<file path="src/rtl/edge_detect_pkg.sv">
// -----------------------------------------------------------------------------
// edge_detect_pkg
//
// Shared types and helpers for the multi-channel edge detector.
//   edge_mode_t     : per-channel edge qualification mode.
//   cnt_width()     : width of a counter that must hold values 0..n-1 with
//                     one bit of headroom.
//   edge_qualifies(): decides whether an accepted transition to new_level
//                     is reported under a given mode.
// -----------------------------------------------------------------------------
package edge_detect_pkg;

  typedef enum logic [1:0] {
    EM_ANY  = 2'b00,  // report both directions
    EM_RISE = 2'b01,  // report 0 -> 1 only
    EM_FALL = 2'b10,  // report 1 -> 0 only
    EM_OFF  = 2'b11   // never report; the level is still tracked
  } edge_mode_t;

  function automatic int cnt_width(input int n);
    return $clog2(n) + 1;
  endfunction

  function automatic logic edge_qualifies(input edge_mode_t m, input logic new_level);
    case (m)
      EM_ANY:  return 1'b1;
      EM_RISE: return new_level;
      EM_FALL: return ~new_level;
      default: return 1'b0;
    endcase
  endfunction

endpackage

</file>
<file path="src/rtl/edge_detect_ch.sv">
// -----------------------------------------------------------------------------
// edge_detect_ch
//
// One independent channel of the edge detector:
//   synchroniser -> debounce filter -> edge qualification -> pulse stretch,
//   plus a sticky event flag.
//
// Ports:
//   clk        in   clock
//   rst        in   synchronous, active-high reset
//   a          in   raw asynchronous input
//   mode       in   edge qualification mode for this channel
//   clr        in   one-cycle strobe clearing the sticky flag
//   pulse      out  registered, stretched event pulse
//   pulse_next out  next-state value of pulse (used by the top for 'any')
//   sticky     out  latched event flag
// -----------------------------------------------------------------------------
module edge_detect_ch
  import edge_detect_pkg::*;
#(
  parameter int SYNC_STAGES   = 2,
  parameter int STABLE_CYCLES = 4,
  parameter int STRETCH       = 1
) (
  input  logic       clk,
  input  logic       rst,
  input  logic       a,
  input  edge_mode_t mode,
  input  logic       clr,
  output logic       pulse,
  output logic       pulse_next,
  output logic       sticky
);

  localparam int CW = cnt_width(STABLE_CYCLES);
  localparam int SW = cnt_width(STRETCH);

  localparam logic [CW-1:0] CNT_MAX  = CW'(STABLE_CYCLES - 1);
  localparam logic [SW-1:0] STR_LOAD = SW'(STRETCH - 1);

  // Synchroniser chain; bit 0 is the first (metastability-exposed) flop.
  logic [SYNC_STAGES-1:0] sync_q, sync_d;
  logic                   s;

  // Debounce state: accepted stable level and the persistence counter.
  logic          level_q, level_d;
  logic [CW-1:0] cnt_q, cnt_d;
  logic          accept;
  logic          event_hit;

  // Stretch state.
  logic [SW-1:0] str_q, str_d;
  logic          pulse_q, pulse_d;

  logic          sticky_q, sticky_d;

  assign s = sync_q[SYNC_STAGES-1];

  // NOTE: every signal assigned in always_comb gets a default at the top so
  // that no path leaves it unassigned, which would otherwise infer a latch.
  always_comb begin
    sync_d  = {sync_q[SYNC_STAGES-2:0], a};

    level_d = level_q;
    cnt_d   = cnt_q;
    accept  = 1'b0;

    if (s == level_q) begin
      // Any return to the stable level restarts the filter.
      cnt_d = '0;
    end else if (cnt_q == CNT_MAX) begin
      // The new level has persisted for STABLE_CYCLES samples.
      level_d = s;
      cnt_d   = '0;
      accept  = 1'b1;
    end else begin
      cnt_d = cnt_q + 1'b1;
    end

    // The new level equals s on an accepted transition.
    event_hit = accept && edge_qualifies(mode, s);

    str_d   = str_q;
    pulse_d = 1'b0;
    if (event_hit) begin
      // A fresh event reloads the counter, so a retrigger extends the pulse
      // without a low gap.
      pulse_d = 1'b1;
      str_d   = STR_LOAD;
    end else if (str_q != '0) begin
      pulse_d = 1'b1;
      str_d   = str_q - 1'b1;
    end

    // Set has priority over clear when both land in the same cycle.
    sticky_d = event_hit | (sticky_q & ~clr);
  end

  // NOTE: sequential state is updated with non-blocking assignments so every
  // flop samples the pre-edge values regardless of statement order.
  always_ff @(posedge clk) begin
    if (rst) begin
      // NOTE: the synchroniser and stable level are loaded from the live input
      // rather than a constant, so the level present at reset release is
      // already "stable" and produces no event.
      sync_q   <= {SYNC_STAGES{a}};
      level_q  <= a;
      cnt_q    <= '0;
      str_q    <= '0;
      pulse_q  <= 1'b0;
      sticky_q <= 1'b0;
    end else begin
      sync_q   <= sync_d;
      level_q  <= level_d;
      cnt_q    <= cnt_d;
      str_q    <= str_d;
      pulse_q  <= pulse_d;
      sticky_q <= sticky_d;
    end
  end

  assign pulse      = pulse_q;
  assign pulse_next = pulse_d;
  assign sticky     = sticky_q;

endmodule

</file>
<file path="src/rtl/edge_detect_n.sv">
// -----------------------------------------------------------------------------
// edge_detect_n
//
// Multi-channel synchronised, debounced, mode-qualified edge detector with
// stretched per-channel pulses, a global OR and sticky event flags.
//
// Ports:
//   clk     in   clock
//   rst     in   synchronous, active-high reset
//   a       in   [WIDTH]    raw asynchronous channel inputs
//   mode    in   [2*WIDTH]  edge mode, channel i at [2i+1:2i]
//                           (00 any, 01 rise, 10 fall, 11 disabled)
//   clr     in   [WIDTH]    per-channel sticky clear strobes
//   pulse   out  [WIDTH]    per-channel qualified event pulses
//   any     out             OR of pulse, registered in the same cycle as pulse
//   sticky  out  [WIDTH]    per-channel latched event flags
// -----------------------------------------------------------------------------
module edge_detect_n
  import edge_detect_pkg::*;
#(
  parameter int WIDTH         = 8,
  parameter int SYNC_STAGES   = 2,
  parameter int STABLE_CYCLES = 4,
  parameter int STRETCH       = 1
) (
  input  logic               clk,
  input  logic               rst,
  input  logic [WIDTH-1:0]   a,
  input  logic [2*WIDTH-1:0] mode,
  input  logic [WIDTH-1:0]   clr,
  output logic [WIDTH-1:0]   pulse,
  output logic               any,
  output logic [WIDTH-1:0]   sticky
);

  logic [WIDTH-1:0] pulse_next;
  logic             any_q, any_d;

  for (genvar i = 0; i < WIDTH; i++) begin : g_ch
    edge_mode_t mode_ch;

    assign mode_ch = edge_mode_t'(mode[2*i +: 2]);

    edge_detect_ch #(
      .SYNC_STAGES  (SYNC_STAGES),
      .STABLE_CYCLES(STABLE_CYCLES),
      .STRETCH      (STRETCH)
    ) u_ch (
      .clk       (clk),
      .rst       (rst),
      .a         (a[i]),
      .mode      (mode_ch),
      .clr       (clr[i]),
      .pulse     (pulse[i]),
      .pulse_next(pulse_next[i]),
      .sticky    (sticky[i])
    );
  end

  // Built from the channels' next-state pulses so 'any' rises and falls on
  // the same edge as the pulses it summarises.
  always_comb begin
    any_d = |pulse_next;
  end

  always_ff @(posedge clk) begin
    if (rst) begin
      any_q <= 1'b0;
    end else begin
      any_q <= any_d;
    end
  end

  assign any = any_q;

endmodule

</file>
<file path="config.mk">
export PLATFORM = asap7
export DESIGN_NAME = edge_detect_n
export DESIGN_NICKNAME = d
export VERILOG_FILES = /design/src/rtl/edge_detect_pkg.sv /design/src/rtl/edge_detect_ch.sv /design/src/rtl/edge_detect_n.sv
export SDC_FILE = /design/constraint.sdc
export NUM_CORES = 1
export LEC_CHECK = 0
export BUFFER_PORTS_ARGS = -buffer_cell BUFx2_ASAP7_75t_R
export CORE_MARGIN = 1.5
export CORE_UTILIZATION = 56
export CORNER = TC
export DETAILED_ROUTE_END_ITERATION = 10
export PLACE_DENSITY = 0.76
export SYNTH_ARGS = -nofsm -noshare
export SYNTH_HDL_FRONTEND = slang
export SYNTH_SLANG_ARGS = --single-unit
</file>
<file path="constraint.sdc">
# times in ps, capacitances in fF
create_clock -name clk -period 280 [get_ports clk]
set_input_delay 84 -clock clk [delete_from_list [all_inputs] [get_ports clk]]
set_output_delay 84 -clock clk [all_outputs]
set_load 0.5 [all_outputs]
</file>
==> results of run 1 <==
## cells by family (layout without fill, tap and decap cells)
kind of cell,Yosys count,count (layout),synth area share
other,1,8,0.001056
DFF,73,73,0.5137
buffers and inverters,60,104,0.08234
and+or+nand+nor,96,96,0.2122
xor gates and xnor gates,16,16,0.06228
AOI/OAI and AO/OA,50,50,0.1284
## layer usage
metal | GRT usage | part of all wire | up-vias
M2 | 0.1147 | 0.41 | 1203
M3 | 0.1032 | 0.44 | 94
M5 | 0.03396 | 0.063 | 0
M7 | 0 | 0 | -
M4 | 0.02762 | 0.091 | 34
M6 | 0 | 0 | 0
M1 | - | - | 1019
## state kept, by name (all words and copies together), names as in the netlist
signal,cells
any,1
g_ch.u_ch.cnt_q,24
g_ch.u_ch.level_q,8
g_ch.u_ch.pulse,8
g_ch.u_ch.sticky,8
g_ch.u_ch.str_q,8
g_ch.u_ch.sync_q,16
## report_power, final
group	leakage (nW)	switching, mW	internal (mW)
combinational	19.9	0.0326	0.0443
clock	1.82	0.101	0.0887
sequential	16.5	0.0159	0.325
total	38.2	0.150	0.458
## cell usage in the layout (no fill, tap or decap), types with 5 or more instances in the layout
cell,count
INVx1,35
XOR2x2,15
AND2x2,18
AO21x1,22
OR3x1,5
NAND2x1,18
AND3x1,21
BUFx2,61
DFFHQNx1,73
OAI21x1,12
TIELOx1,8
OR2x2,5
NOR2x1,18
OA22x2,5
## final cells by class
cell class              instances  area (um2)
well taps                      62       1.808
fillers                       400       24.57
inverters                      37       1.735
multi-input cells             162       16.69
flip-flops and latches         73       21.29
repair buffers                 52       3.878
clock inverters                 1     0.07290
tie cells                       8      0.3499
clock buffers                  14       1.473
## worst max-delay path by stage
stage                                       endpoint                            from  slack, ps  cells past startpoint
finish                                     sticky[4]  g_ch[4].u_ch.sticky$_SDFF_PP0_         44                      2
floorplan                             any$_SDFF_PP0_                             rst         49                      5
global route                               sticky[5]  g_ch[5].u_ch.sticky$_SDFF_PP0_         32                      2
global placement    g_ch[7].u_ch.cnt_q[2]$_SDFF_PP0_                             rst         51                      4
CTS                                        sticky[5]  g_ch[5].u_ch.sticky$_SDFF_PP0_         39                      2
detailed placement  g_ch[3].u_ch.cnt_q[2]$_SDFF_PP0_                             rst         48                      4
## metrics by stage
stage | utilization | worst slack [ps] | hold WS (ps)
after detailed placement | 0.6366 | 47.82 | 47.61
after floorplan | - | 49.03 | 46.93
after CTS | 0.6581 | 38.87 | 15.52
after global placement | 0.6366 | 50.96 | 47.29
final | 0.6581 | 44.20 | 17.71
after global routing | 0.6581 | 31.83 | 10.69
==> impl_metrics.env, run 1 <==
export IMPL_wl_m4_um=53
export IMPL_cp_start_kind="register"
export IMPL_r2r_slack_ps=59
export IMPL_synth_warnings=1
export IMPL_cts_setup_buffers=0
export IMPL_numCtsBuffers=9
export IMPL_ant_nets=0
export IMPL_cellPowerDensity_nw_per_um2=12850
export IMPL_cts_max_path_buffers=2
export IMPL_dieArea_um2=134.6
export IMPL_grt_start_max_net_pins=27
export IMPL_synth_area_leader_cell="DFFHQNx1"
export IMPL_design_area_um2=47.30
export IMPL_dr_wl_m3_um=254
export IMPL_drive_gt1_frac=0.3458
export IMPL_final_cells=409
export IMPL_ys_seq_elements=73
export IMPL_cp_required_ps=196
export IMPL_placed_area_um2=45.75
export IMPL_grt_pass1_vias=2344
export IMPL_cts_sinks=73
export IMPL_cts_hold_buffers=0
export IMPL_diodes=0
export IMPL_syn_cell_area_um2=41.44
export IMPL_leakage_nw=38.24
export IMPL_drt_first_pass_iters=3
export IMPL_synth_top_flop_cell="DFFHQNx1"
export IMPL_power_total_mw=0.6077
export IMPL_arrival_ps=152
export IMPL_vias=2350
export IMPL_drc=0
export IMPL_r2r_end="any$_SDFF_PP0_"
export IMPL_area_delta_synth_final_pct=14.15
export IMPL_critical_path_class="register to output port"
export IMPL_synth_cells=296
export IMPL_setup_viol=0
export IMPL_die_y_um=11.60
export IMPL_die_w_um=11.60
export IMPL_drv_slew=0
export IMPL_r2r_start="g_ch[1].u_ch.sync_q[1]$_DFF_P_"
export IMPL_portBuffers=50
export IMPL_initial_core_util=0.5766
export IMPL_drtIter0Drc=56
export IMPL_avgSynthCellArea_um2=0.1400
export IMPL_ys_types=23
export IMPL_post_cts_resized=0
export IMPL_crit_path_top_delay_cell="DFFHQNx1"
export IMPL_nNetsFinal=377
export IMPL_rows=31
export IMPL_finalSetupTns_ps=0
export IMPL_status="finished clean"
export IMPL_m2Wirelength_um=237
export IMPL_cp_top_family="flip-flops"
export IMPL_hold_class="input pin to register"
export IMPL_grt_pass1_wl_um=988
export IMPL_place_congestion=0.5090
export IMPL_max_slew_margin=0.7346
export IMPL_reg2reg_depth=5
export IMPL_clk_latency_ps=63
export IMPL_cts_root_buf="BUFx2"
export IMPL_grtUsageTotal=0.05645
export IMPL_min_to="g_ch[4].u_ch.sync_q[0]$_DFF_P_"
export IMPL_via_per_inst=5.746
export IMPL_io_pins=51
export IMPL_worst_path_max_fanout=2
export IMPL_timing_final_crit_share=0.8422
export IMPL_rsz0062_at_grt="false"
export IMPL_dp_cells=394
export IMPL_max_cap_violations=0
export IMPL_routed_wl_um=583
export IMPL_synth_common_cells="73 x DFFHQNx1, 35 x INVx1, 23 x BUFx2, 22 x AO21x1, 21 x AND3x1"
export IMPL_slowest_delay_ps=59
export IMPL_cp_num_buf_inv=2
export IMPL_hold_start="a[4]"
export IMPL_routedWlPerCell_um=1.425
export IMPL_endpoint_kind="output port"
export IMPL_async_flop_share=0
export IMPL_synth_top_cell_area_share=0.5137
export IMPL_vdd_drop_max_v=0.003884
export IMPL_clock_fmax_mhz=4241
export IMPL_finalHoldViolations=0
export IMPL_grt_remaining_overflow=0
export IMPL_synth_most_common_cell="DFFHQNx1"
export IMPL_cp_cell_sequence="INVx1 -> BUFx2"
export IMPL_clkTransAtPathRegs_ps=35
export IMPL_period_needed_ps=235.8
export IMPL_h_tree_depth=3
export IMPL_synthTopCellsByArea="DFFHQNx1 51%, XOR2x2 5.8%, AO21x1 4.6%, AND3x1 4.4%, BUFx2 4.0%"
export IMPL_cts_tree="built"
export IMPL_post_dp_hpwl_um=448.5
export IMPL_hold_depth=1
export IMPL_tightestPinTransition_ps=84.94
export IMPL_ys_seq_area_frac=0.5137
export IMPL_finClkSkew_ps=5.556
export IMPL_core_area_um2=71.86
No activity file was read; power rests on OpenSTA's default activity.
==> run 2, diff against run 1 <==
- ABC_AREA: unset -> 1
- CORE_UTILIZATION: 56 -> 57
- PLACE_DENSITY: 0.76 -> 0.77
- clock period: 280 -> 239 ps (I/O delays scaled with it)
==> run 2 against run 1 <==
Compared with the run above: total power grew 15%; register-to-register slack lost 25 ps; area after synthesis is 3.5% higher; sequential share of layout area decreased by 1.8 points; hold slack got worse by 11 ps; design area rose by 4.3%; via count grew 1.1%; critical path type unchanged; critical endpoint is now sticky[2]; highest routed layer unchanged.
==> impl_metrics.env, run 2 <==
export IMPL_status="finished clean"
export IMPL_largest_register="g_ch.u_ch.cnt_q"
export IMPL_routed_wl_um=581
export IMPL_slowest_delay_ps=61
export IMPL_core_area_um2=72.32
export IMPL_vdd_drop_max_v=0.002998
export IMPL_grt_start_max_net_pins=21
export IMPL_routedWlPerCell_um=1.306
export IMPL_multiInputGateArea_um2=17.20
export IMPL_drtIter0Drc=24
export IMPL_post_dp_hpwl_um=464.4
export IMPL_synth_cells=319
export IMPL_clkTransAtPathRegs_ps=33
export IMPL_grt_pass1_wl_um=1020
export IMPL_cts_root_buf="BUFx2"
export IMPL_drt_first_pass_iters=3
export IMPL_arrival_ps=156
export IMPL_crit_path_top_delay_cell="DFFHQNx1"
export IMPL_grt_remaining_overflow=0
export IMPL_placed_area_um2=47.18
export IMPL_cp_required_ps=167
export IMPL_max_cap_violations=0
export IMPL_drv_slew=0
export IMPL_ys_types=24
export IMPL_synthTopCellsByArea="DFFHQNx1 50%, NOR2x1 8.6%, AO21x1 6.9%, INVx1 5.5%, AOI21x1 4.6%"
export IMPL_syn_cell_area_um2=42.89
export IMPL_clock_fmax_mhz=4399
export IMPL_fin_util=0.6819
export IMPL_synth_common_cells="73 x DFFHQNx1, 54 x INVx1, 42 x NOR2x1, 34 x AO21x1, 19 x BUFx2"
export IMPL_die_w_um=11.67
export IMPL_cts_max_path_buffers=2
export IMPL_synth_warnings=1
export IMPL_avgSynthCellArea_um2=0.1345
export IMPL_cts_sinks=73
export IMPL_finalHoldViolations=0
export IMPL_numCtsBuffers=9
export IMPL_drc=0
export IMPL_synth_top_flop_cell="DFFHQNx1"
export IMPL_most_common_layout_cells="73 x DFFHQNx1, 67 x BUFx2, 54 x INVx1"
export IMPL_grtUsageTotal=0.05770
export IMPL_hold_class="input pin to register"
export IMPL_r2r_slack_ps=33
export IMPL_grt_pass1_vias=2441
export IMPL_async_flop_share=0
export IMPL_finClkSkew_ps=5.370
export IMPL_finalSetupTns_ps=0
export IMPL_endpoint_kind="output port"
export IMPL_dp_worst_setup_slack_ps=24.80
export IMPL_initial_core_util=0.5931
export IMPL_portBuffers=50
export IMPL_die_y_um=11.67
export IMPL_rows=31
export IMPL_reg_top3="g_ch.u_ch.cnt_q (24), g_ch.u_ch.sync_q (16)"
export IMPL_tightestPinTransition_ps=54.39
export IMPL_max_slew_margin=0.8300
export IMPL_io_pins=51
export IMPL_cts_tree="built"
export IMPL_h_tree_depth=3
export IMPL_dr_wl_m3_um=259
export IMPL_place_congestion=0.5109
export IMPL_drive_gt1_frac=0.3238
export IMPL_m2Wirelength_um=247
export IMPL_worst_path_max_fanout=2
export IMPL_nNetsFinal=412
export IMPL_critical_path_class="register to output port"
export IMPL_cellPowerDensity_nw_per_um2=14120
export IMPL_leakage_nw=39.51
export IMPL_cp_start_kind="register"
export IMPL_clk_latency_ps=63
export IMPL_timing_final_crit_share=0.9511
export IMPL_fill_cells=402
export IMPL_via_per_inst=5.337
export IMPL_cp_cell_sequence="INVx1 -> BUFx2"
export IMPL_finalHoldWorstSlack_ps=6.799
export IMPL_design_area_um2=49.31
export IMPL_vias=2375
export IMPL_rsz0062_at_grt="true"
export IMPL_largest_reg_flops=24
export IMPL_wl_m4_um=40
export IMPL_dieArea_um2=136.3
export IMPL_period_needed_ps=227.3
export IMPL_diodes=0
export IMPL_area_delta_synth_final_pct=14.96
export IMPL_ys_seq_area_frac=0.4963
export IMPL_setup_viol=0
export IMPL_ys_seq_elements=73
export IMPL_final_common_cell="DFFHQNx1"
export IMPL_worst_slack_ps=11.68
export IMPL_synth_area_leader_cell="DFFHQNx1"
export IMPL_synth_top_cell_area_share=0.4963
export IMPL_ant_nets=0
export IMPL_seq_area_um2=21.29
export IMPL_synth_most_common_cell="DFFHQNx1"
==> run 2: cell type report <==
cell class / instances / share of cell area
sequential: 73 / 0.4317
tap: 62 / 0.03666
multi-input combinational: 167 / 0.3489
inverter: 56 / 0.05027
clock inverter: 1 / 0.001478
timing repair buffer: 63 / 0.09639
tie: 8 / 0.007096
clock buffer: 15 / 0.02750
==> run 2: power breakdown <==
part | switching (mW) | internal [mW]
logic | 0.0459 | 0.0445
clock network | 0.118 | 0.0874
registers | 0.0212 | 0.379
total | 0.185 | 0.511
==> run 2: path summary, 6_finish.rpt <==
| kind | startpoint | to | cells after the start |
|---|---|---|---|
| worst max-delay path | g_ch[2].u_ch.sticky$_SDFF_PP0_ | sticky[2] | 2 |
| worst min-delay path | a[1] | g_ch[1].u_ch.sync_q[0]$_DFF_P_ | 1 |
| worst max register to register | g_ch[4].u_ch.sync_q[1]$_DFF_P_ | any$_SDFF_PP0_ | 6 |
| worst min register to register | g_ch[2].u_ch.cnt_q[0]$_SDFF_PP0_ | g_ch[2].u_ch.cnt_q[1]$_SDFF_PP0_ | 1 |
==> run 2: cell families after synthesis <==
logic type             after synthesis  synth area share
AO/OA/AOI/OAI                       61            0.1404
XOR/XNOR                             8           0.03263
buffers and inverters               78            0.1016
flip-flops                          73            0.4963
other                                1          0.001020
AND/OR/NAND/NOR                     98            0.2281
==> run 2: timing repair <==
action	4_1_cts	5_1_grt
hold endpoints to repair	0	7
setup buffers	0	2
hold buffers	0	7
resized for setup	0	1
setup endpoints to repair	0	3
==> run 2: through the flow <==
step | power [mW] | cells
after floorplan | 0.4871 | 326
after global placement | 0.5025 | 420
after detailed placement | 0.5046 | 420
after CTS | 0.6984 | 436
after global routing | 0.7197 | 445
final | 0.6964 | 445
==> run 2: critical path, delay by kind of cell, from the launching register on <==
family	cells	cell delay, ps
DFF	1	61
buffers and inverters	2	31
==> run 2: routing by layer <==
layer	track usage	share of wire	up-vias
M7	0	0	-
M4	0.02586	0.069	31
M6	0	0	0
M3	0.1070	0.45	84
M1	-	-	1055
M5	0.03002	0.057	0
M2	0.1211	0.43	1205
==> run 3, diff against run 2 <==
- PLACE_DENSITY: 0.77 -> 0.84
==> run 3 against run 2 <==
Compared with the run above: sequential power about the same; sequential share of layout area down 0.22 points; design area up 0.50%; largest cell class unchanged; highest routed layer unchanged.
==> impl_metrics.env, run 3 (synthesis results as in run 2) <==
export IMPL_finClkSkew_ps=6.424
export IMPL_grt_start_max_net_pins=21
export IMPL_dieArea_um2=136.3
export IMPL_grt_pass1_vias=2400
export IMPL_most_common_layout_cells="73 x DFFHQNx1, 66 x BUFx2, 54 x INVx1"
export IMPL_drive_gt1_frac=0.3255
export IMPL_nNetsFinal=413
export IMPL_grt_pass1_wl_um=1002
export IMPL_drc=0
export IMPL_fin_util=0.6853
export IMPL_setup_viol=0
export IMPL_m2Wirelength_um=241
export IMPL_numCtsBuffers=9
export IMPL_endpoint_kind="output port"
export IMPL_clock_power_share=0.318
export IMPL_r2r_end="any$_SDFF_PP0_"
export IMPL_portBuffers=50
export IMPL_largest_reg_flops=24
export IMPL_hold_start="a[7]"
export IMPL_h_tree_depth=3
export IMPL_worst_path_max_fanout=2
export IMPL_r2r_slack_ps=34
export IMPL_max_slew_margin=0.8329
export IMPL_die_y_um=11.67
export IMPL_cts_root_buf="BUFx2"
export IMPL_post_dp_hpwl_um=470.6
export IMPL_period_needed_ps=229.5
export IMPL_vdd_drop_max_v=0.003384
export IMPL_reg_top3="g_ch.u_ch.cnt_q (24), g_ch.u_ch.sync_q (16)"
export IMPL_status="finished clean"
export IMPL_initial_core_util=0.5931
export IMPL_finalHoldWorstSlack_ps=20.82
export IMPL_swShare=0.2686
export IMPL_p_int_mw=0.5265
export IMPL_vias=2436
export IMPL_combinationalPowerShare=0.127
export IMPL_slowest_delay_ps=63
export IMPL_dr_wl_m3_um=267
export IMPL_clk_latency_ps=65
export IMPL_crit_path_top_delay_cell="DFFHQNx1"
export IMPL_max_cap_violations=0
export IMPL_drtIter0Drc=53
export IMPL_io_pins=51
export IMPL_grt_remaining_overflow=0
export IMPL_cp_start_kind="register"
export IMPL_area_delta_synth_final_pct=15.53
export IMPL_final_cells=446
export IMPL_timing_final_crit_share=0.9604
export IMPL_cts_max_path_buffers=2
export IMPL_via_per_inst=5.462
export IMPL_final_common_cell="DFFHQNx1"
export IMPL_ant_nets=0
export IMPL_cp_cell_sequence="INVx1 -> BUFx2"
export IMPL_cp_top_family="flip-flops"
export IMPL_hold_depth=2
export IMPL_topRoutingLayerUsed="M5"
export IMPL_cts_tree="built"
export IMPL_grtUsageTotal=0.05683
export IMPL_drv_slew=0
export IMPL_r2r_start="g_ch[0].u_ch.sync_q[1]$_DFF_P_"
export IMPL_core_area_um2=72.32
export IMPL_largest_register="g_ch.u_ch.cnt_q"
export IMPL_hold_class="input pin to register"
export IMPL_diodes=0
export IMPL_critical_path_class="register to output port"
export IMPL_pwr_share_seq=0.556
export IMPL_routedWlPerCell_um=1.318
export IMPL_reg2reg_depth=6
export IMPL_clkTransAtPathRegs_ps=37
export IMPL_cp_required_ps=167
export IMPL_finalHoldViolations=0
export IMPL_cellPowerDensity_nw_per_um2=14530
export IMPL_tightestPinTransition_ps=53.49
export IMPL_power_total_mw=0.7199
export IMPL_cp_num_buf_inv=2
export IMPL_arrival_ps=158
export IMPL_drt_first_pass_iters=2
export IMPL_min_to="g_ch[7].u_ch.sync_q[0]$_DFF_P_"
export IMPL_wl_m4_um=44
export IMPL_p_sw_mw=0.1934
export IMPL_die_w_um=11.67
export IMPL_dp_cells=420
export IMPL_cts_sinks=73
export IMPL_routed_wl_um=588
export IMPL_rows=31
export IMPL_clock_fmax_mhz=4357
export IMPL_place_congestion=0.5314
export IMPL_leakage_nw=39.93
export IMPL_finalSetupTns_ps=0
## run 3: how the worst max path moves through the flow
stage                                   start                                to  slack (ps)  depth (start not counted)
6_report       g_ch[2].u_ch.sticky$_SDFF_PP0_                         sticky[2]           9                          2
4_1_cts        g_ch[2].u_ch.sticky$_SDFF_PP0_                         sticky[2]           4                          2
5_1_grt        g_ch[5].u_ch.sticky$_SDFF_PP0_                         sticky[5]        -0.5                          2
3_5_place_dp                              rst  g_ch[3].u_ch.cnt_q[1]$_SDFF_PP0_          28                          4
3_3_place_gp                              rst  g_ch[2].u_ch.cnt_q[0]$_SDFF_PP0_          30                          4
2_1_floorplan  g_ch[4].u_ch.sync_q[1]$_DFF_P_                    any$_SDFF_PP0_          49                          6
## run 3: per-layer routing
layer	global-route usage	vias up
M2	0.1142	1261
M4	0.02586	35
M1	-	1058
M7	0	-
M5	0.03214	0
M6	0	0
M3	0.1075	82
## run 3: power groups by stage
| stage | Combinational (mW) | Clock, mW | Sequential [mW] |
|---|---|---|---|
| 2_1_floorplan | 0.0734 | 0 | 0.414 |
| 3_3_place_gp | 0.0875 | 0 | 0.415 |
| 3_5_place_dp | 0.0889 | 0 | 0.416 |
| 4_1_cts | 0.0893 | 0.230 | 0.400 |
| 5_1_grt | 0.0963 | 0.241 | 0.402 |
| 6_report | 0.0911 | 0.229 | 0.400 |
## run 3: repair_timing
item,4_1_cts,5_1_grt
hold buffers,0,8
resized for setup,0,1
hold endpoints to repair,0,8
setup buffers,0,2
endpoints found under the setup margin,0,3
## run 3: through the flow
stage,cell area (um2),setup slack (ps)
2_1_floorplan,43.20,48.64
3_3_place_gp,47.18,30.32
3_5_place_dp,47.18,28.32
4_1_cts,48.78,3.975
5_1_grt,49.56,-0.4548
6_report,49.56,9.458
## run 3: final cells by class
cell class	instances	area, um2
Clock buffer	13	1.385
Timing Repair Buffer	64	4.826
Tie cell	8	0.3499
Tap cell	62	1.808
Multi-Input combinational cell	167	17.20
Inverter	56	2.479
Clock inverter	3	0.2187
Fill cell	404	22.76
Sequential cell	73	21.29
